The PDK used here is IHP SG13G2 with a modified .lib file: the timing, capacitance and power values were changed, while the .lef, .gds and wire RC files are unchanged. All results below are for the modified .lib, and differ from what the original PDK gives.

`src/rtl/tdm_demux_4ch.sv`:
```
// Four-slot TDM receiver: steers a serial sample stream into four channel slots and
// presents each completed frame in parallel behind a valid/ready handshake.
module tdm_demux_4ch #(
   parameter int W = 1
) (
   input  logic         CK,
   input  logic         RST,
   input  logic [W-1:0] DIN,
   input  logic         IN_VLD,
   input  logic         SOF,
   output logic [1:0]   SEL,
   output logic [W-1:0] CH0,
   output logic [W-1:0] CH1,
   output logic [W-1:0] CH2,
   output logic [W-1:0] CH3,
   output logic         OUT_VLD,
   input  logic         OUT_RDY,
   output logic         OVF,
   output logic         SYNC_ERR
);

   typedef enum logic {IDLE, COLLECT} state_t;

   state_t       state_q, state_n;
   logic [1:0]   sel_n;
   logic [W-1:0] slot_q [0:2];
   logic         wr_en;
   logic [1:0]   wr_idx;
   logic         complete;
   logic         load;
   logic         out_vld_n;
   logic         ovf_n;
   logic         sync_err_n;

   always_comb begin
      state_n    = state_q;
      sel_n      = SEL;
      wr_en      = 1'b0;
      wr_idx     = 2'd0;
      complete   = 1'b0;
      sync_err_n = 1'b0;
      case (state_q)
         IDLE: begin
            if (IN_VLD && SOF) begin
               wr_en   = 1'b1;
               wr_idx  = 2'd0;
               sel_n   = 2'd1;
               state_n = COLLECT;
            end
         end
         COLLECT: begin
            if (IN_VLD) begin
               if (SOF) begin
                  // A SOF mid-frame realigns: the partial frame is simply overwritten.
                  sync_err_n = (SEL != 2'd0);
                  wr_en      = 1'b1;
                  wr_idx     = 2'd0;
                  sel_n      = 2'd1;
               end else begin
                  wr_en    = 1'b1;
                  wr_idx   = SEL;
                  sel_n    = SEL + 2'd1;
                  complete = (SEL == 2'd3);
               end
            end
         end
         default: state_n = IDLE;
      endcase
   end

   // A completed frame lands only if the output register is free or draining this cycle.
   assign load      = complete && (!OUT_VLD || OUT_RDY);
   assign ovf_n     = complete && !load;
   assign out_vld_n = load ? 1'b1 : ((OUT_VLD && OUT_RDY) ? 1'b0 : OUT_VLD);

   always_ff @(posedge CK) begin
      if (RST) begin
         state_q  <= IDLE;
         SEL      <= 2'd0;
         OUT_VLD  <= 1'b0;
         OVF      <= 1'b0;
         SYNC_ERR <= 1'b0;
      end else begin
         state_q  <= state_n;
         SEL      <= sel_n;
         OUT_VLD  <= out_vld_n;
         OVF      <= ovf_n;
         SYNC_ERR <= sync_err_n;
      end
   end

   // Slot 3 is never stored: it is forwarded straight from DIN on the completing edge.
   always_ff @(posedge CK) begin
      if (RST) begin
         for (int i = 0; i < 3; i++) slot_q[i] <= '0;
      end else begin
         for (int i = 0; i < 3; i++) begin
            if (wr_en && (wr_idx == 2'(i))) slot_q[i] <= DIN;
         end
      end
   end

   always_ff @(posedge CK) begin
      if (RST) begin
         CH0 <= '0;
         CH1 <= '0;
         CH2 <= '0;
         CH3 <= '0;
      end else if (load) begin
         CH0 <= slot_q[0];
         CH1 <= slot_q[1];
         CH2 <= slot_q[2];
         CH3 <= DIN;
      end
   end

endmodule

```
`config.mk`:
```
export PLATFORM = ihp-sg13g2
export DESIGN_NAME = tdm_demux_4ch
export DESIGN_NICKNAME = d
export VERILOG_FILES = /design/src/rtl/tdm_demux_4ch.sv
export SDC_FILE = /design/constraint.sdc
export NUM_CORES = 1
export LEC_CHECK = 0
export BUFFER_PORTS_ARGS = -buffer_cell sg13g2_buf_2
export CORE_AREA = 18 18 81 84
export DETAILED_ROUTE_END_ITERATION = 6
export DIE_AREA = 0 0 99 102
export HOLD_SLACK_MARGIN = 0.1
export LIB_FILES = /design/modified/sg13g2_stdcell_typ_1p20V_25C.lib
export PLACE_DENSITY = 0.56
export SYNTH_ARGS = -nofsm -noshare
export SYNTH_HDL_FRONTEND = slang
export SYNTH_SLANG_ARGS = --single-unit
export TNS_END_PERCENT = 10
```
`constraint.sdc`:
```
create_clock -name CK -period 1.78 [get_ports CK]
set_input_delay 0.178 -clock CK [delete_from_list [all_inputs] [get_ports CK]]
set_output_delay 0.178 -clock CK [all_outputs]
set_load 0.01 [all_outputs]
```
`ihp-sg13g2_excerpts/config.mk`:
```
# Excerpt of ihp-sg13g2/config.mk
# The design's config.mk overrides what is set with ?=.
export DONT_USE_CELLS += \
sg13g2_lgcp_1 \
sg13g2_sighold \
sg13g2_slgcp_1 \
sg13g2_dfrbp_2
export IO_PLACER_V ?= Metal2
export IO_PLACER_H ?= Metal3
export CORE_MARGIN ?= 17.5
export PLACE_DENSITY ?= 0.65
export MIN_ROUTING_LAYER    ?= Metal2
export MAX_ROUTING_LAYER    ?= Metal5
```
`ihp-sg13g2_excerpts/tech.lef`:
```
# Excerpt of ihp-sg13g2/lef/sg13g2_tech.lef
LAYER Metal2
  TYPE ROUTING ;
  DIRECTION VERTICAL ;
  PITCH 0.48 ;
  WIDTH 0.20 ;
END Metal2
LAYER Metal3
  TYPE ROUTING ;
  DIRECTION HORIZONTAL ;
  PITCH 0.42 ;
  WIDTH 0.20 ;
END Metal3
LAYER Metal4
  TYPE ROUTING ;
  DIRECTION VERTICAL ;
  PITCH 0.48 ;
  WIDTH 0.20 ;
END Metal4
LAYER Metal5
  TYPE ROUTING ;
  DIRECTION HORIZONTAL ;
  PITCH 0.42 ;
  WIDTH 0.20 ;
END Metal5
# Excerpt of ihp-sg13g2/lef/sg13g2_stdcell.lef
SITE CoreSite
  CLASS CORE ;
  SIZE 0.48 BY 3.78 ;
END CoreSite
```
`ihp-sg13g2_excerpts/setRC.tcl`:
```
# Excerpt of ihp-sg13g2/setRC.tcl
# Resistance in kohm and capacitance in pF, per um of wire. Final timing uses extracted values instead.
set_layer_rc -layer Metal2 -resistance 2.53519E-03 -capacitance 1.69121E-04
set_layer_rc -layer Metal3 -resistance 1.54329E-03 -capacitance 1.82832E-04
set_layer_rc -layer Metal4 -resistance 6.31424E-04 -capacitance 1.66454E-04
set_layer_rc -layer Metal5 -resistance 6.84051E-04 -capacitance 8.57431E-05
set_wire_rc -signal -resistance 2.07259E-03 -capacitance 1.73072E-04
set_wire_rc -clock -resistance 2.48603E-03 -capacitance 1.44812E-04
```
`ihp-sg13g2_excerpts/modified/cells.lib`:
```
/* modified .lib (not the original values) */
/* Excerpt of the modified library that the flow read. Cells: for some kinds of gate, the type with
   the most instances after synthesis of the first run. It also covers part of the worst setup path
   after synthesis of the first run. Delay tables are given for some arcs of that path, cut to the
   rows and columns near its slews and loads. Of an arc's conditions, only those that set its delay
   on the path are kept. Further tables are examples, with their first few index points only.
   Everything else is left out. */
/* /design/modified/sg13g2_stdcell_typ_1p20V_25C.lib (modified) */
library (sg13g2_stdcell_typ_1p20V_25C) {
  delay_model : table_lookup;
  capacitive_load_unit (1,pf);
  leakage_power_unit : "1pW";
  time_unit : "1ns";
  voltage_unit : "1V";
  nom_voltage : 1.2;
  power_lut_template (POWER_7x7ds1) {
    variable_1 : input_transition_time;
    variable_2 : total_output_net_capacitance;
  }
  lu_table_template (TIMING_DELAY_7x7ds1) {
    variable_1 : input_net_transition;
    variable_2 : total_output_net_capacitance;
  }
  power_lut_template (passive_POWER_7x1ds1) {
    variable_1 : input_transition_time;
  }
  cell (sg13g2_a21oi_1) {
    area : 9.072;
    cell_leakage_power : 149.965;
    pin (Y) {
      direction : "output";
      function : "!((A1*A2)+B1)";
      timing () {
        related_pin : "A1";
        timing_sense : negative_unate;
        timing_type : combinational;
        cell_rise (TIMING_DELAY_7x7ds1) {
          index_1 ("0.0186, 0.0966, 0.174");
          index_2 ("0.001, 0.0234, 0.039");
          values ( \
            "0.0356518, 0.135814, 0.204239", \
            "0.0552123, 0.160483, 0.22923", \
            "0.0659198, 0.181224, 0.250846" \
          );
        }
      }
    }
    pin (A1) {
      direction : "input";
      capacitance : 0.00274267;
    }
    pin (A2) {
      direction : "input";
      capacitance : 0.00277504;
    }
    pin (B1) {
      direction : "input";
      capacitance : 0.00261924;
    }
  }
  cell (sg13g2_and2_1) {
    area : 9.072;
    cell_leakage_power : 240.818;
    pin (X) {
      direction : "output";
      function : "(A*B)";
      timing () {
        related_pin : "A";
        timing_sense : positive_unate;
        timing_type : combinational;
        cell_rise (TIMING_DELAY_7x7ds1) {
          index_1 ("0.0186, 0.0966");
          index_2 ("0.001, 0.0234, 0.039");
          values ( \
            "0.0457453, 0.0932066, 0.123362", \
            "0.0679562, 0.116089, 0.146192" \
          );
        }
      }
    }
    pin (A) {
      direction : "input";
      capacitance : 0.00294937;
    }
    pin (B) {
      direction : "input";
      capacitance : 0.0029419;
    }
  }
  cell (sg13g2_buf_4) {
    area : 14.5152;
    cell_leakage_power : 566.755;
    pin (X) {
      direction : "output";
      function : "A";
      timing () {
        related_pin : "A";
        timing_sense : positive_unate;
        timing_type : combinational;
        cell_fall (TIMING_DELAY_7x7ds1) {
          index_1 ("0.0966, 0.174");
          index_2 ("0.001, 0.0936, 0.156");
          values ( \
            "0.0838699, 0.138646, 0.168525", \
            "0.104601, 0.16113, 0.190982" \
          );
        }
      }
    }
    pin (A) {
      direction : "input";
      capacitance : 0.00444258;
    }
  }
  cell (sg13g2_dfrbpq_1) {
    area : 48.9888;
    cell_leakage_power : 551.357;
    pin (Q) {
      direction : "output";
      function : "IQ";
      timing () {
        related_pin : "CLK";
        timing_sense : non_unate;
        timing_type : rising_edge;
        cell_rise (TIMING_DELAY_7x7ds1) {
          index_1 ("0.0186, 0.0966");
          index_2 ("0.001, 0.0234");
          values ( \
            "0.128176, 0.181676", \
            "0.158984, 0.212956" \
          );
        }
      }
    }
    pin (CLK) {
      direction : "input";
      capacitance : 0.00296356;
      internal_power () {
        rise_power (passive_POWER_7x1ds1) {
          index_1 ("0.0186, 0.0966");
          values ( \
            "0.0100526, 0.00970106" \
          );
        }
      }
    }
    pin (D) {
      direction : "input";
      capacitance : 0.00151899;
    }
    pin (RESET_B) {
      direction : "input";
      capacitance : 0.00544273;
    }
    ff (IQ,IQN) {
      clear : "RESET_B'";
      clocked_on : "CLK";
      next_state : "D";
    }
  }
  cell (sg13g2_inv_1) {
    area : 5.4432;
    cell_leakage_power : 98.285;
    pin (Y) {
      direction : "output";
      function : "!(A)";
      timing () {
        related_pin : "A";
        timing_sense : negative_unate;
        timing_type : combinational;
        cell_rise (TIMING_DELAY_7x7ds1) {
          index_1 ("0.0186, 0.0966");
          index_2 ("0.001, 0.0234");
          values ( \
            "0.0143953, 0.0594278", \
            "0.0278834, 0.0891653" \
          );
        }
      }
    }
    pin (A) {
      direction : "input";
      capacitance : 0.00346961;
    }
  }
  cell (sg13g2_mux2_1) {
    area : 18.144;
    cell_leakage_power : 495.141;
    pin (X) {
      direction : "output";
      function : "(!S*A0)+(S*A1)";
      timing () {
        related_pin : "S";
        timing_sense : negative_unate;
        timing_type : combinational;
        when : "(A0 * !A1)";
        cell_rise (TIMING_DELAY_7x7ds1) {
          index_1 ("0.0186, 0.0966, 0.174");
          index_2 ("0.001, 0.0234");
          values ( \
            "0.129429, 0.20698", \
            "0.166727, 0.244394", \
            "0.189922, 0.26756" \
          );
        }
      }
      internal_power () {
        related_pin : "S";
        rise_power (POWER_7x7ds1) {
          index_1 ("0.0186, 0.0966, 0.174");
          index_2 ("0.001, 0.0234, 0.039");
          values ( \
            "0.00853216, 0.00888993, 0.00891578", \
            "0.0084463, 0.00878593, 0.00884082", \
            "0.00841698, 0.00869005, 0.00874795" \
          );
        }
      }
    }
    pin (A0) {
      direction : "input";
      capacitance : 0.00339227;
    }
    pin (A1) {
      direction : "input";
      capacitance : 0.00351922;
    }
    pin (S) {
      direction : "input";
      capacitance : 0.00616138;
    }
  }
  cell (sg13g2_nand3_1) {
    area : 9.072;
    cell_leakage_power : 105.494;
    pin (Y) {
      direction : "output";
      function : "!(A*B*C)";
    }
    pin (A) {
      direction : "input";
      capacitance : 0.00264939;
    }
    pin (B) {
      direction : "input";
      capacitance : 0.00276873;
    }
    pin (C) {
      direction : "input";
      capacitance : 0.00274084;
    }
  }
  cell (sg13g2_nand4_1) {
    area : 10.8864;
    pin (Y) {
      direction : "output";
      function : "!(A*B*C*D)";
      timing () {
        related_pin : "B";
        timing_sense : negative_unate;
        timing_type : combinational;
        cell_fall (TIMING_DELAY_7x7ds1) {
          index_1 ("0.0186, 0.0966");
          index_2 ("0.001, 0.0234");
          values ( \
            "0.0811944, 0.284086", \
            "0.110699, 0.320596" \
          );
        }
      }
    }
    pin (A) {
      direction : "input";
      capacitance : 0.00264135;
    }
    pin (B) {
      direction : "input";
      capacitance : 0.00276951;
    }
    pin (C) {
      direction : "input";
      capacitance : 0.00278674;
    }
    pin (D) {
      direction : "input";
      capacitance : 0.00275939;
    }
  }
  cell (sg13g2_nor2b_1) {
    area : 9.072;
    cell_leakage_power : 218.833;
    pin (Y) {
      direction : "output";
      function : "!(A+!B_N)";
      internal_power () {
        related_pin : "B_N";
        rise_power (POWER_7x7ds1) {
          index_1 ("0.0186, 0.0966");
          index_2 ("0.001, 0.0234");
          values ( \
            "0.00248853, 0.00258392", \
            "0.00243171, 0.00255381" \
          );
        }
      }
    }
    pin (A) {
      direction : "input";
      capacitance : 0.00283578;
    }
    pin (B_N) {
      direction : "input";
      capacitance : 0.00219795;
    }
  }
  cell (sg13g2_nor2b_2) {
    area : 12.7008;
    pin (Y) {
      direction : "output";
      function : "!(A+!B_N)";
      timing () {
        related_pin : "B_N";
        timing_sense : positive_unate;
        timing_type : combinational;
        cell_rise (TIMING_DELAY_7x7ds1) {
          index_1 ("0.0186, 0.0966, 0.174");
          index_2 ("0.001, 0.0468, 0.078");
          values ( \
            "0.0974111, 0.265338, 0.376687", \
            "0.144564, 0.312637, 0.42434", \
            "0.175869, 0.344926, 0.456585" \
          );
        }
      }
    }
    pin (A) {
      direction : "input";
      capacitance : 0.0055015;
    }
    pin (B_N) {
      direction : "input";
      capacitance : 0.00260006;
    }
  }
  cell (sg13g2_o21ai_1) {
    area : 9.072;
    cell_leakage_power : 173.497;
    pin (Y) {
      direction : "output";
      function : "!((A1+A2)*B1)";
      timing () {
        related_pin : "A1";
        timing_sense : negative_unate;
        timing_type : combinational;
        cell_rise (TIMING_DELAY_7x7ds1) {
          index_1 ("0.0186, 0.0966");
          index_2 ("0.001, 0.0234, 0.039");
          values ( \
            "0.0828835, 0.277297, 0.41042", \
            "0.118232, 0.31748, 0.450953" \
          );
        }
      }
    }
    pin (A1) {
      direction : "input";
      capacitance : 0.003911;
    }
    pin (A2) {
      direction : "input";
      capacitance : 0.0038751;
    }
    pin (B1) {
      direction : "input";
      capacitance : 0.00372317;
    }
  }
  cell (sg13g2_tiehi) {
    area : 7.2576;
    cell_leakage_power : 101.035;
    pin (L_HI) {
      direction : "output";
      function : "1";
    }
  }
}
```
(results with the modified .lib)
## Cells and area after synthesis of the first run, for the excerpt's cell types

Cells by type:

| library cell | number | area (um^2) |
|---|---|---|
| dfrbpq_1 | 13 | 636.9 |
| nor2b_1 | 9 | 81.6 |
| mux2_1 | 7 | 127.0 |
| a21oi_1 | 4 | 36.3 |
| inv_1 | 4 | 21.8 |
| nand3_1 | 2 | 18.1 |
| o21ai_1 | 2 | 18.1 |
| buf_4 | 1 | 14.5 |
| nor2b_2 | 1 | 12.7 |
| nand4_1 | 1 | 10.9 |
| and2_1 | 1 | 9.1 |
| tiehi | 1 | 7.3 |
| types not in the excerpt (9) | 11 | 105.2 |
| total | 57 | 1099.5 |

## Cell delays on the worst setup path before layout of the first run

OpenSTA, ideal clock, no wires.

| launch | value |
|---|---|
| path kind | input -> register |
| input arrival | 0.1780 ns |

Arcs:

| library cell | timing arc | edge in and out | input transition (ns) | fanout | load (pF) | cell delay (ns) | arrival at the output (ns) |
|---|---|---|---|---|---|---|---|
| nor2b_2 | B_N -> Y | rise -> rise | 0.0000 | 5 | 0.0141 | 0.1342 | 0.3122 |
| nand4_1 | B -> Y | rise -> fall | 0.0941 | 1 | 0.0042 | 0.1402 | 0.4524 |
| buf_4 | A -> X | fall -> fall | 0.1099 | 4 | 0.0244 | 0.1014 | 0.5538 |
| mux2_1 | S -> X | fall -> rise | 0.0305 | 1 | 0.0015 | 0.1369 | 0.6907 |

| at the end point | value |
|---|---|
| arrival | 0.6907 ns |
| required time | 1.6819 ns |
| path slack | 0.9913 ns |

(results with the modified .lib)
==> results of run 1 <==
[layout by cell type, fill, tap and decap left out, drive strengths merged]
cell type / n
a21oi: 4
a221oi: 1
a22oi: 1
and2: 1
buf: 19
dfrbpq: 13
inv: 4
mux2: 7
nand2: 1
nand2b: 1
nand3: 2
nand3b: 1
nand4: 1
nor2: 2
nor2b: 10
nor3: 2
nor4: 1
o21ai: 2
tiehi: 13
[synth_stat cells]
| cell type | instances | area (µm²) |
|---|---|---|
| a21oi_1 | 4 | 36.3 |
| and2_1 | 1 | 9.07 |
| nand2_1 | 1 | 7.26 |
| nand2b_1 | 1 | 9.07 |
| nand3_1 | 2 | 18.1 |
| dfrbpq_1 | 13 | 637 |
| buf_4 | 1 | 14.5 |
| mux2_1 | 7 | 127 |
| a221oi_1 | 1 | 14.5 |
| o21ai_1 | 2 | 18.1 |
| tiehi | 1 | 7.26 |
| nor3_1 | 2 | 18.1 |
| nor2_1 | 2 | 14.5 |
| nor2b_1 | 9 | 81.6 |
| nand3b_1 | 1 | 12.7 |
| nor2b_2 | 1 | 12.7 |
| nor4_1 | 1 | 10.9 |
| a22oi_1 | 1 | 10.8 |
| nand4_1 | 1 | 10.9 |
| buf_1 | 1 | 7.26 |
| inv_1 | 4 | 21.8 |
[through the flow]
stage               util (%)  cell area, µm²  hold WS [ns]
floorplan                  -            1190         0.242
global placement        32.4            1300         0.264
detailed placement      32.4            1300         0.270
CTS                     33.3            1340         0.157
global route            33.3            1340         0.160
finish                  33.3            1340         0.164
[cells by family (layout without fill, tap and decap cells)]
| family | after synthesis | after routing |
|---|---|---|
| other | 1 | 13 |
| AOI/OAI and AO/OA | 8 | 8 |
| DFF | 13 | 13 |
| muxes | 7 | 7 |
| and+or+nand+nor | 22 | 22 |
| buffers and inverters | 6 | 23 |
[sequential cells by signal (all words and copies together), names as in the netlist]
signal / cells
CH0: 1
CH1: 1
CH2: 1
CH3: 1
OUT_VLD: 1
OVF: 1
SEL: 2
SYNC_ERR: 1
slot_q: 3
state_q: 1
[routing by layer]
layer   GRT usage, %  routed length (µm)  share of wire, %  vias to the layer above
Metal3          3.72                 700                41                        0
Metal4             0                   0                 0                        0
Metal1             -                   -                 -                      250
Metal5             0                   0                 0                        -
Metal2          7.19                 999                59                      184
[worst paths after layout]
check,endpoint,cells past startpoint,startpoint
worst max-delay path,CH3$_SDFFE_PP0P_,4,IN_VLD
worst min-delay path,OUT_VLD$_SDFFE_PP0P_,2,RST
worst max register to register,CH3$_SDFFE_PP0P_,3,SEL[0]$_SDFFE_PP0P_
worst min register to register,state_q$_SDFF_PP0_,2,state_q$_SDFF_PP0_
[layout make-up]
class / count / share of cell area [%]
Sequential cell: 13 / 47.7
Multi-Input combinational cell: 37 / 30.8
Timing Repair Buffer: 15 / 10.1
Tie cell: 13 / 7.07
Clock buffer: 4 / 2.72
Inverter: 4 / 1.63
[power breakdown]
part           switching (µW)  internal [µW]
clock                    60.7           36.6
sequential               3.01            362
combinational            15.5           8.57
total                    79.2            407
[worst register-to-register path, stage delays in order (launching register included)]
cell and delay (ns):
dfrbpq_1 0.20, and2_1 0.09, nand4_1 0.38, mux2_1 0.25
==> results_dict.tcl, run 1 <==
set metrics [dict create \
    post-route-min-period_ns 1.03 \
    tap-cell-count 0 \
    first_pass_iters 3 \
    viasPerCell 5.05 \
    antenna_found_initial 0 \
    io_pins 15 \
    grt_max_degree 9 \
    synth_compound_area_share_pct 7.26 \
    arrival_ns 1.08 \
    core_area_um2 4010 \
    synthSimpleGateAreaFrac_pct 18.6 \
    preCtsSetupSlack_ns 0.592 \
    outcome "complete, no violations" \
    dp_cells 82 \
    finalSetupViolCount 0 \
    synth_mux_area_share_pct 11.6 \
    maxCapViolations 0 \
    cp.buffers_inverters 1 \
    max_freq_ghz 0.969 \
    drt_iter0_drc 17 \
    clk_latency_ns 0.15 \
    relSlewSlack_pct 83.2 \
    clkTransAtPathRegs_ns 0.07 \
    row_count 17 \
    overflow 0 \
    drive_above_1_share_pct 22.1 \
    drt_wl_total_mm 1.70 \
    rsz0062_at_grt "false" \
    fin_worst_skew_ns 0.00648 \
    cellLeakagePower_uw 0.290 \
    syn_area_per_cell_um2 19.3 \
    clock-sinks 13 \
    cp-end-kind "flop" \
    fp.dieW_um 99 \
    drc 0 \
    fin_nets 93 \
    clockRootBuffer "buf_2" \
    die_area_um2 10100 \
    period_share_pct 58.0 \
    first_global_vias 482 \
    synth_seq_cells 13 \
    start_util_pct 27.4 \
    nFillCells 277 \
    vias 434 \
    startpoint_type "input pin" \
    gp_congestion 0.439 \
    cp_cell_sequence "buf_2 > nor2b_2 > nand4_1 > mux2_1" \
    worst_slack_ns 0.748 \
    path_max_fanout 6 \
    h-tree-depth 1 \
    power.density_nw_per_um2 364 \
    syn_area_um2 1100 \
    dp.final_hpwl_mm 1.40 \
    synth_comb_area_leader "simple AND/OR/NAND/NOR gates" \
    synthDistinctLibCells 21 \
    drv_fanout 0 \
    cts-hold-fix-buffers 0 \
    routedWlPerCell_um 19.8 \
    timing_hold_violations_final 0 \
    crit_family "simple AND/OR/NAND/NOR gates" \
    setup_tns_ns 0 \
    synth_xor_area_share_pct 0 \
    fin_cells 86 \
    required_ns 1.83 \
    ant_nets 0 \
    synth_cells 57 \
    syn2layout_area_growth_pct 21.5 \
    diodes 0 \
    critPathMaxStageDelay_ns 0.40 \
    ys_warn_count 2 \
    path_class "in2reg" \
    grt_usage_pct 2.64 \
    cts_tree "done" \
    p_total_uw 487 \
    cts_made_buffers 3 \
    tightest_slew_ns 0.421 \
    post-cts-setup-buffers 0 \
    cts_resized 0 \
    cp_slowest_cell "nand4_1" \
    vdd_drop_max_mv 1.31 \
    portBuffers 14 \
    hp-class "in2reg" \
    die_h_um 102 \
    multi_input_area_um2 412 \
    ys_seq_area_share_pct 57.9 \
    clockBufferDepth 2 \
    seq_area_um2 637 \
    grt_pass1_wl_mm 2.89 \
    rrSetupSlack_ns 0.75 \
    maxSlewViolCount 0 \
]
Power figures use the tool's default switching activity.
==> run 2: changes to the inputs <==
--- a/config.mk
+++ b/config.mk
@@ -5,13 +5,14 @@
 export SDC_FILE = /design/constraint.sdc
 export NUM_CORES = 1
 export LEC_CHECK = 0
+export ABC_AREA = 1
 export BUFFER_PORTS_ARGS = -buffer_cell sg13g2_buf_2
 export CORE_AREA = 18 18 81 84
 export DETAILED_ROUTE_END_ITERATION = 6
 export DIE_AREA = 0 0 99 102
 export HOLD_SLACK_MARGIN = 0.1
 export LIB_FILES = /design/modified/sg13g2_stdcell_typ_1p20V_25C.lib
-export PLACE_DENSITY = 0.56
+export PLACE_DENSITY = 0.6
 export SYNTH_ARGS = -nofsm -noshare
 export SYNTH_HDL_FRONTEND = slang
 export SYNTH_SLANG_ARGS = --single-unit
==> constraint.sdc (replaced) <==
create_clock -name CK -period 1.05 [get_ports CK]
set_input_delay 0.105 -clock CK [delete_from_list [all_inputs] [get_ports CK]]
set_output_delay 0.105 -clock CK [all_outputs]
set_load 0.01 [all_outputs]
(results with the modified .lib)
==> run 2 against run 1 <==
Net effect: register-to-register slack got worse by 0.49 ns; critical path type is now reg2reg; non-clock buffer count increased by 3; total power is 75% higher; clock skew decreased by 0.0060 ns; utilization grew 3.8 points.
==> results_dict.tcl, run 2 <==
set metrics [dict create \
    grt_max_degree 9 \
    clkTransAtPathRegs_ns 0.07 \
    ys_seq_area_share_pct 51.2 \
    path_class "reg2reg" \
    cts_made_buffers 3 \
    timing_hold_violations_final 0 \
    post-route-min-period_ns 0.793 \
    io_pins 15 \
    drt_iter0_drc 32 \
    worst_slack_ns 0.257 \
    cellLeakagePower_uw 0.272 \
    yosys.area.top_type "dfrbpq_1" \
    arrival_ns 0.85 \
    setup_tns_ns 0 \
    critPathMaxStageDelay_ns 0.21 \
    syn2layout_area_growth_pct 19.5 \
    gp_congestion 0.452 \
    max_freq_ghz 1.26 \
    synth_seq_cells 13 \
    startpoint_type "flop" \
    synthDistinctLibCells 20 \
    die_area_um2 10100 \
    switching_share_pct 17.9 \
    first_global_vias 560 \
    yosys-top-cells-count "inv_1 (20), a21oi_1 (19), dfrbpq_1 (13)" \
    rsz0062_at_grt "false" \
    maxSlewViolCount 0 \
    first_pass_iters 4 \
    r2r_start "SEL[0]$_SDFFE_PP0P_" \
    synthFlopType "dfrbpq_1" \
    tightest_slew_ns 0.139 \
    row_count 17 \
    required_ns 1.11 \
    preCtsSetupSlack_ns 0.275 \
    start_util_pct 31.0 \
    overflow 0 \
    period_share_pct 75.5 \
    synth_area_leaders "dfrbpq_1 (51%), a21oi_1 (14%), inv_1 (8.7%), nand3_1 (4.4%), nor2_1 (3.5%)" \
    cts_tree "done" \
    syn_area_um2 1240 \
    vias 573 \
    drc 0 \
    relSlewSlack_pct 94.5 \
    finalSetupViolCount 0 \
    drt_wl_total_mm 1.91 \
    ys_warn_count 2 \
    synth_top_area_share_pct 51.2 \
    outcome "complete, no violations" \
    post-cts-setup-buffers 0 \
    hp-class "in2reg" \
    synth_cells 85 \
    largest_register_ffs 3 \
    cts_resized 0 \
    fin_worst_skew_ns 0.000488 \
    tap-cell-count 0 \
    clockRootBuffer "buf_2" \
    cp_slowest_cell "dfrbpq_1" \
    portBuffers 14 \
    pwr-share-comb_pct 5.8 \
    h-tree-depth 1 \
    die_h_um 102 \
    synth_most_common_cell "inv_1" \
    r2r_cells 5 \
    dp_cells 111 \
    fp.dieW_um 99 \
    clock-sinks 13 \
    syn_area_per_cell_um2 14.6 \
    nFillCells 283 \
    seqPwrFrac_pct 73.8 \
    clk_latency_ns 0.15 \
    vdd_drop_max_mv 1.96 \
    core_area_um2 4010 \
    regMostFlops "slot_q" \
    drv_fanout 0 \
    whs_path_depth 2 \
    drive_above_1_share_pct 18.1 \
    fin_nets 123 \
    layout_commonest_cell "inv_1" \
    maxCapViolations 0 \
    antenna_found_initial 0 \
    clockBufferDepth 2 \
    power.density_nw_per_um2 574 \
    finalHoldWorstSlack_ns 0.111 \
    switchingPower_uw 153 \
    viasPerCell 4.94 \
    routedWlPerCell_um 16.5 \
    cp-end-kind "flop" \
    clock_power_share_pct 20.4 \
    grt_usage_pct 2.97 \
    mostFrequentLayoutCells "inv_1 (20), a21oi_1 (19), buf_2 (18)" \
    cp_cell_sequence "and4_1 > and2_2 > buf_1 > nand3_1 > a21oi_1" \
    path_max_fanout 8 \
    ant_nets 0 \
    rrSetupSlack_ns 0.26 \
    largestRegisters "slot_q x3, SEL x2" \
    grt_pass1_wl_mm 3.30 \
    whs_endpoint "SEL[0]$_SDFFE_PP0P_" \
    diodes 0 \
    worstHoldStart "RST" \
    fin_cells 116 \
    r2r_end "CH0$_SDFFE_PP0P_" \
    dp.final_hpwl_mm 1.51 \
    internal-power_uw 700 \
]
[run 2: worst max path at each step]
| stage | slack, ns | start | cells past startpoint | end |
|---|---|---|---|---|
| 6_report | 0.26 | SEL[0]$_SDFFE_PP0P_ | 5 | CH0$_SDFFE_PP0P_ |
| 2_1_floorplan | 0.40 | SEL[0]$_SDFFE_PP0P_ | 5 | CH0$_SDFFE_PP0P_ |
| 3_5_place_dp | 0.28 | SEL[0]$_SDFFE_PP0P_ | 5 | CH1$_SDFFE_PP0P_ |
| 3_3_place_gp | 0.30 | SEL[0]$_SDFFE_PP0P_ | 5 | CH1$_SDFFE_PP0P_ |
| 4_1_cts | 0.25 | SEL[0]$_SDFFE_PP0P_ | 5 | CH1$_SDFFE_PP0P_ |
| 5_1_grt | 0.18 | SEL[0]$_SDFFE_PP0P_ | 5 | CH0$_SDFFE_PP0P_ |
[run 2: cell families (layout without fill, tap and decap cells)]
| group | after synthesis | count (layout) | synth area share, % |
|---|---|---|---|
| and+or+nand+nor | 26 | 26 | 19.5 |
| DFF | 13 | 13 | 51.2 |
| buffers and inverters | 24 | 43 | 13.3 |
| AOI/OAI and AO/OA | 21 | 21 | 15.4 |
| other | 1 | 13 | 0.583 |
[run 2: power by group through the flow]
stage          sequential (µW)  clock (µW)  combinational [µW]
2_1_floorplan              640           0                30.0
3_3_place_gp               641           0                47.6
3_5_place_dp               641           0                47.9
4_1_cts                    629         180                48.1
5_1_grt                    629         200                60.4
6_report                   630         174                49.8
[run 2: metrics by stage]
| step | util [%] | area [µm²] | total power [µW] |
|---|---|---|---|
| 5_1_grt | 37.1 | 1490 | 889 |
| 3_5_place_dp | 35.8 | 1440 | 689 |
| 6_report | 37.1 | 1490 | 853 |
| 2_1_floorplan | - | 1330 | 669 |
| 3_3_place_gp | 35.8 | 1440 | 689 |
| 4_1_cts | 36.7 | 1470 | 857 |
[run 2: timing repair]
item | CTS | global route
setup endpoints to repair | 0 | 0
hold buffers | 0 | 1
hold endpoints to repair | 0 | 1
[run 2: cell type report]
class	instances	area, µm²	share of cell area, %
Inverter	21	120	8.05
Sequential cell	13	637	42.8
Clock buffer	4	36.3	2.44
Timing Repair Buffer	18	165	11.1
Multi-Input combinational cell	47	435	29.3
Tie cell	13	94.3	6.34
[run 2: per-layer routing]
metal / up-vias / routed length (µm) / global-route usage [%] / part of all wire, %
Metal1: 326 / - / - / -
Metal2: 233 / 1110 / 8.42 / 58
Metal3: 14 / 780 / 3.94 / 41
Metal4: 0 / 28 / 0 / 1.5
Metal5: - / 0 / 0 / 0
[run 2: critical path, delay by kind of cell (launching register included)]
family                 cells  cell delay, ns
AO/OA/AOI/OAI              1            0.06
buffers and inverters      1            0.12
AND/OR/NAND/NOR            3            0.31
flip-flops                 1            0.21
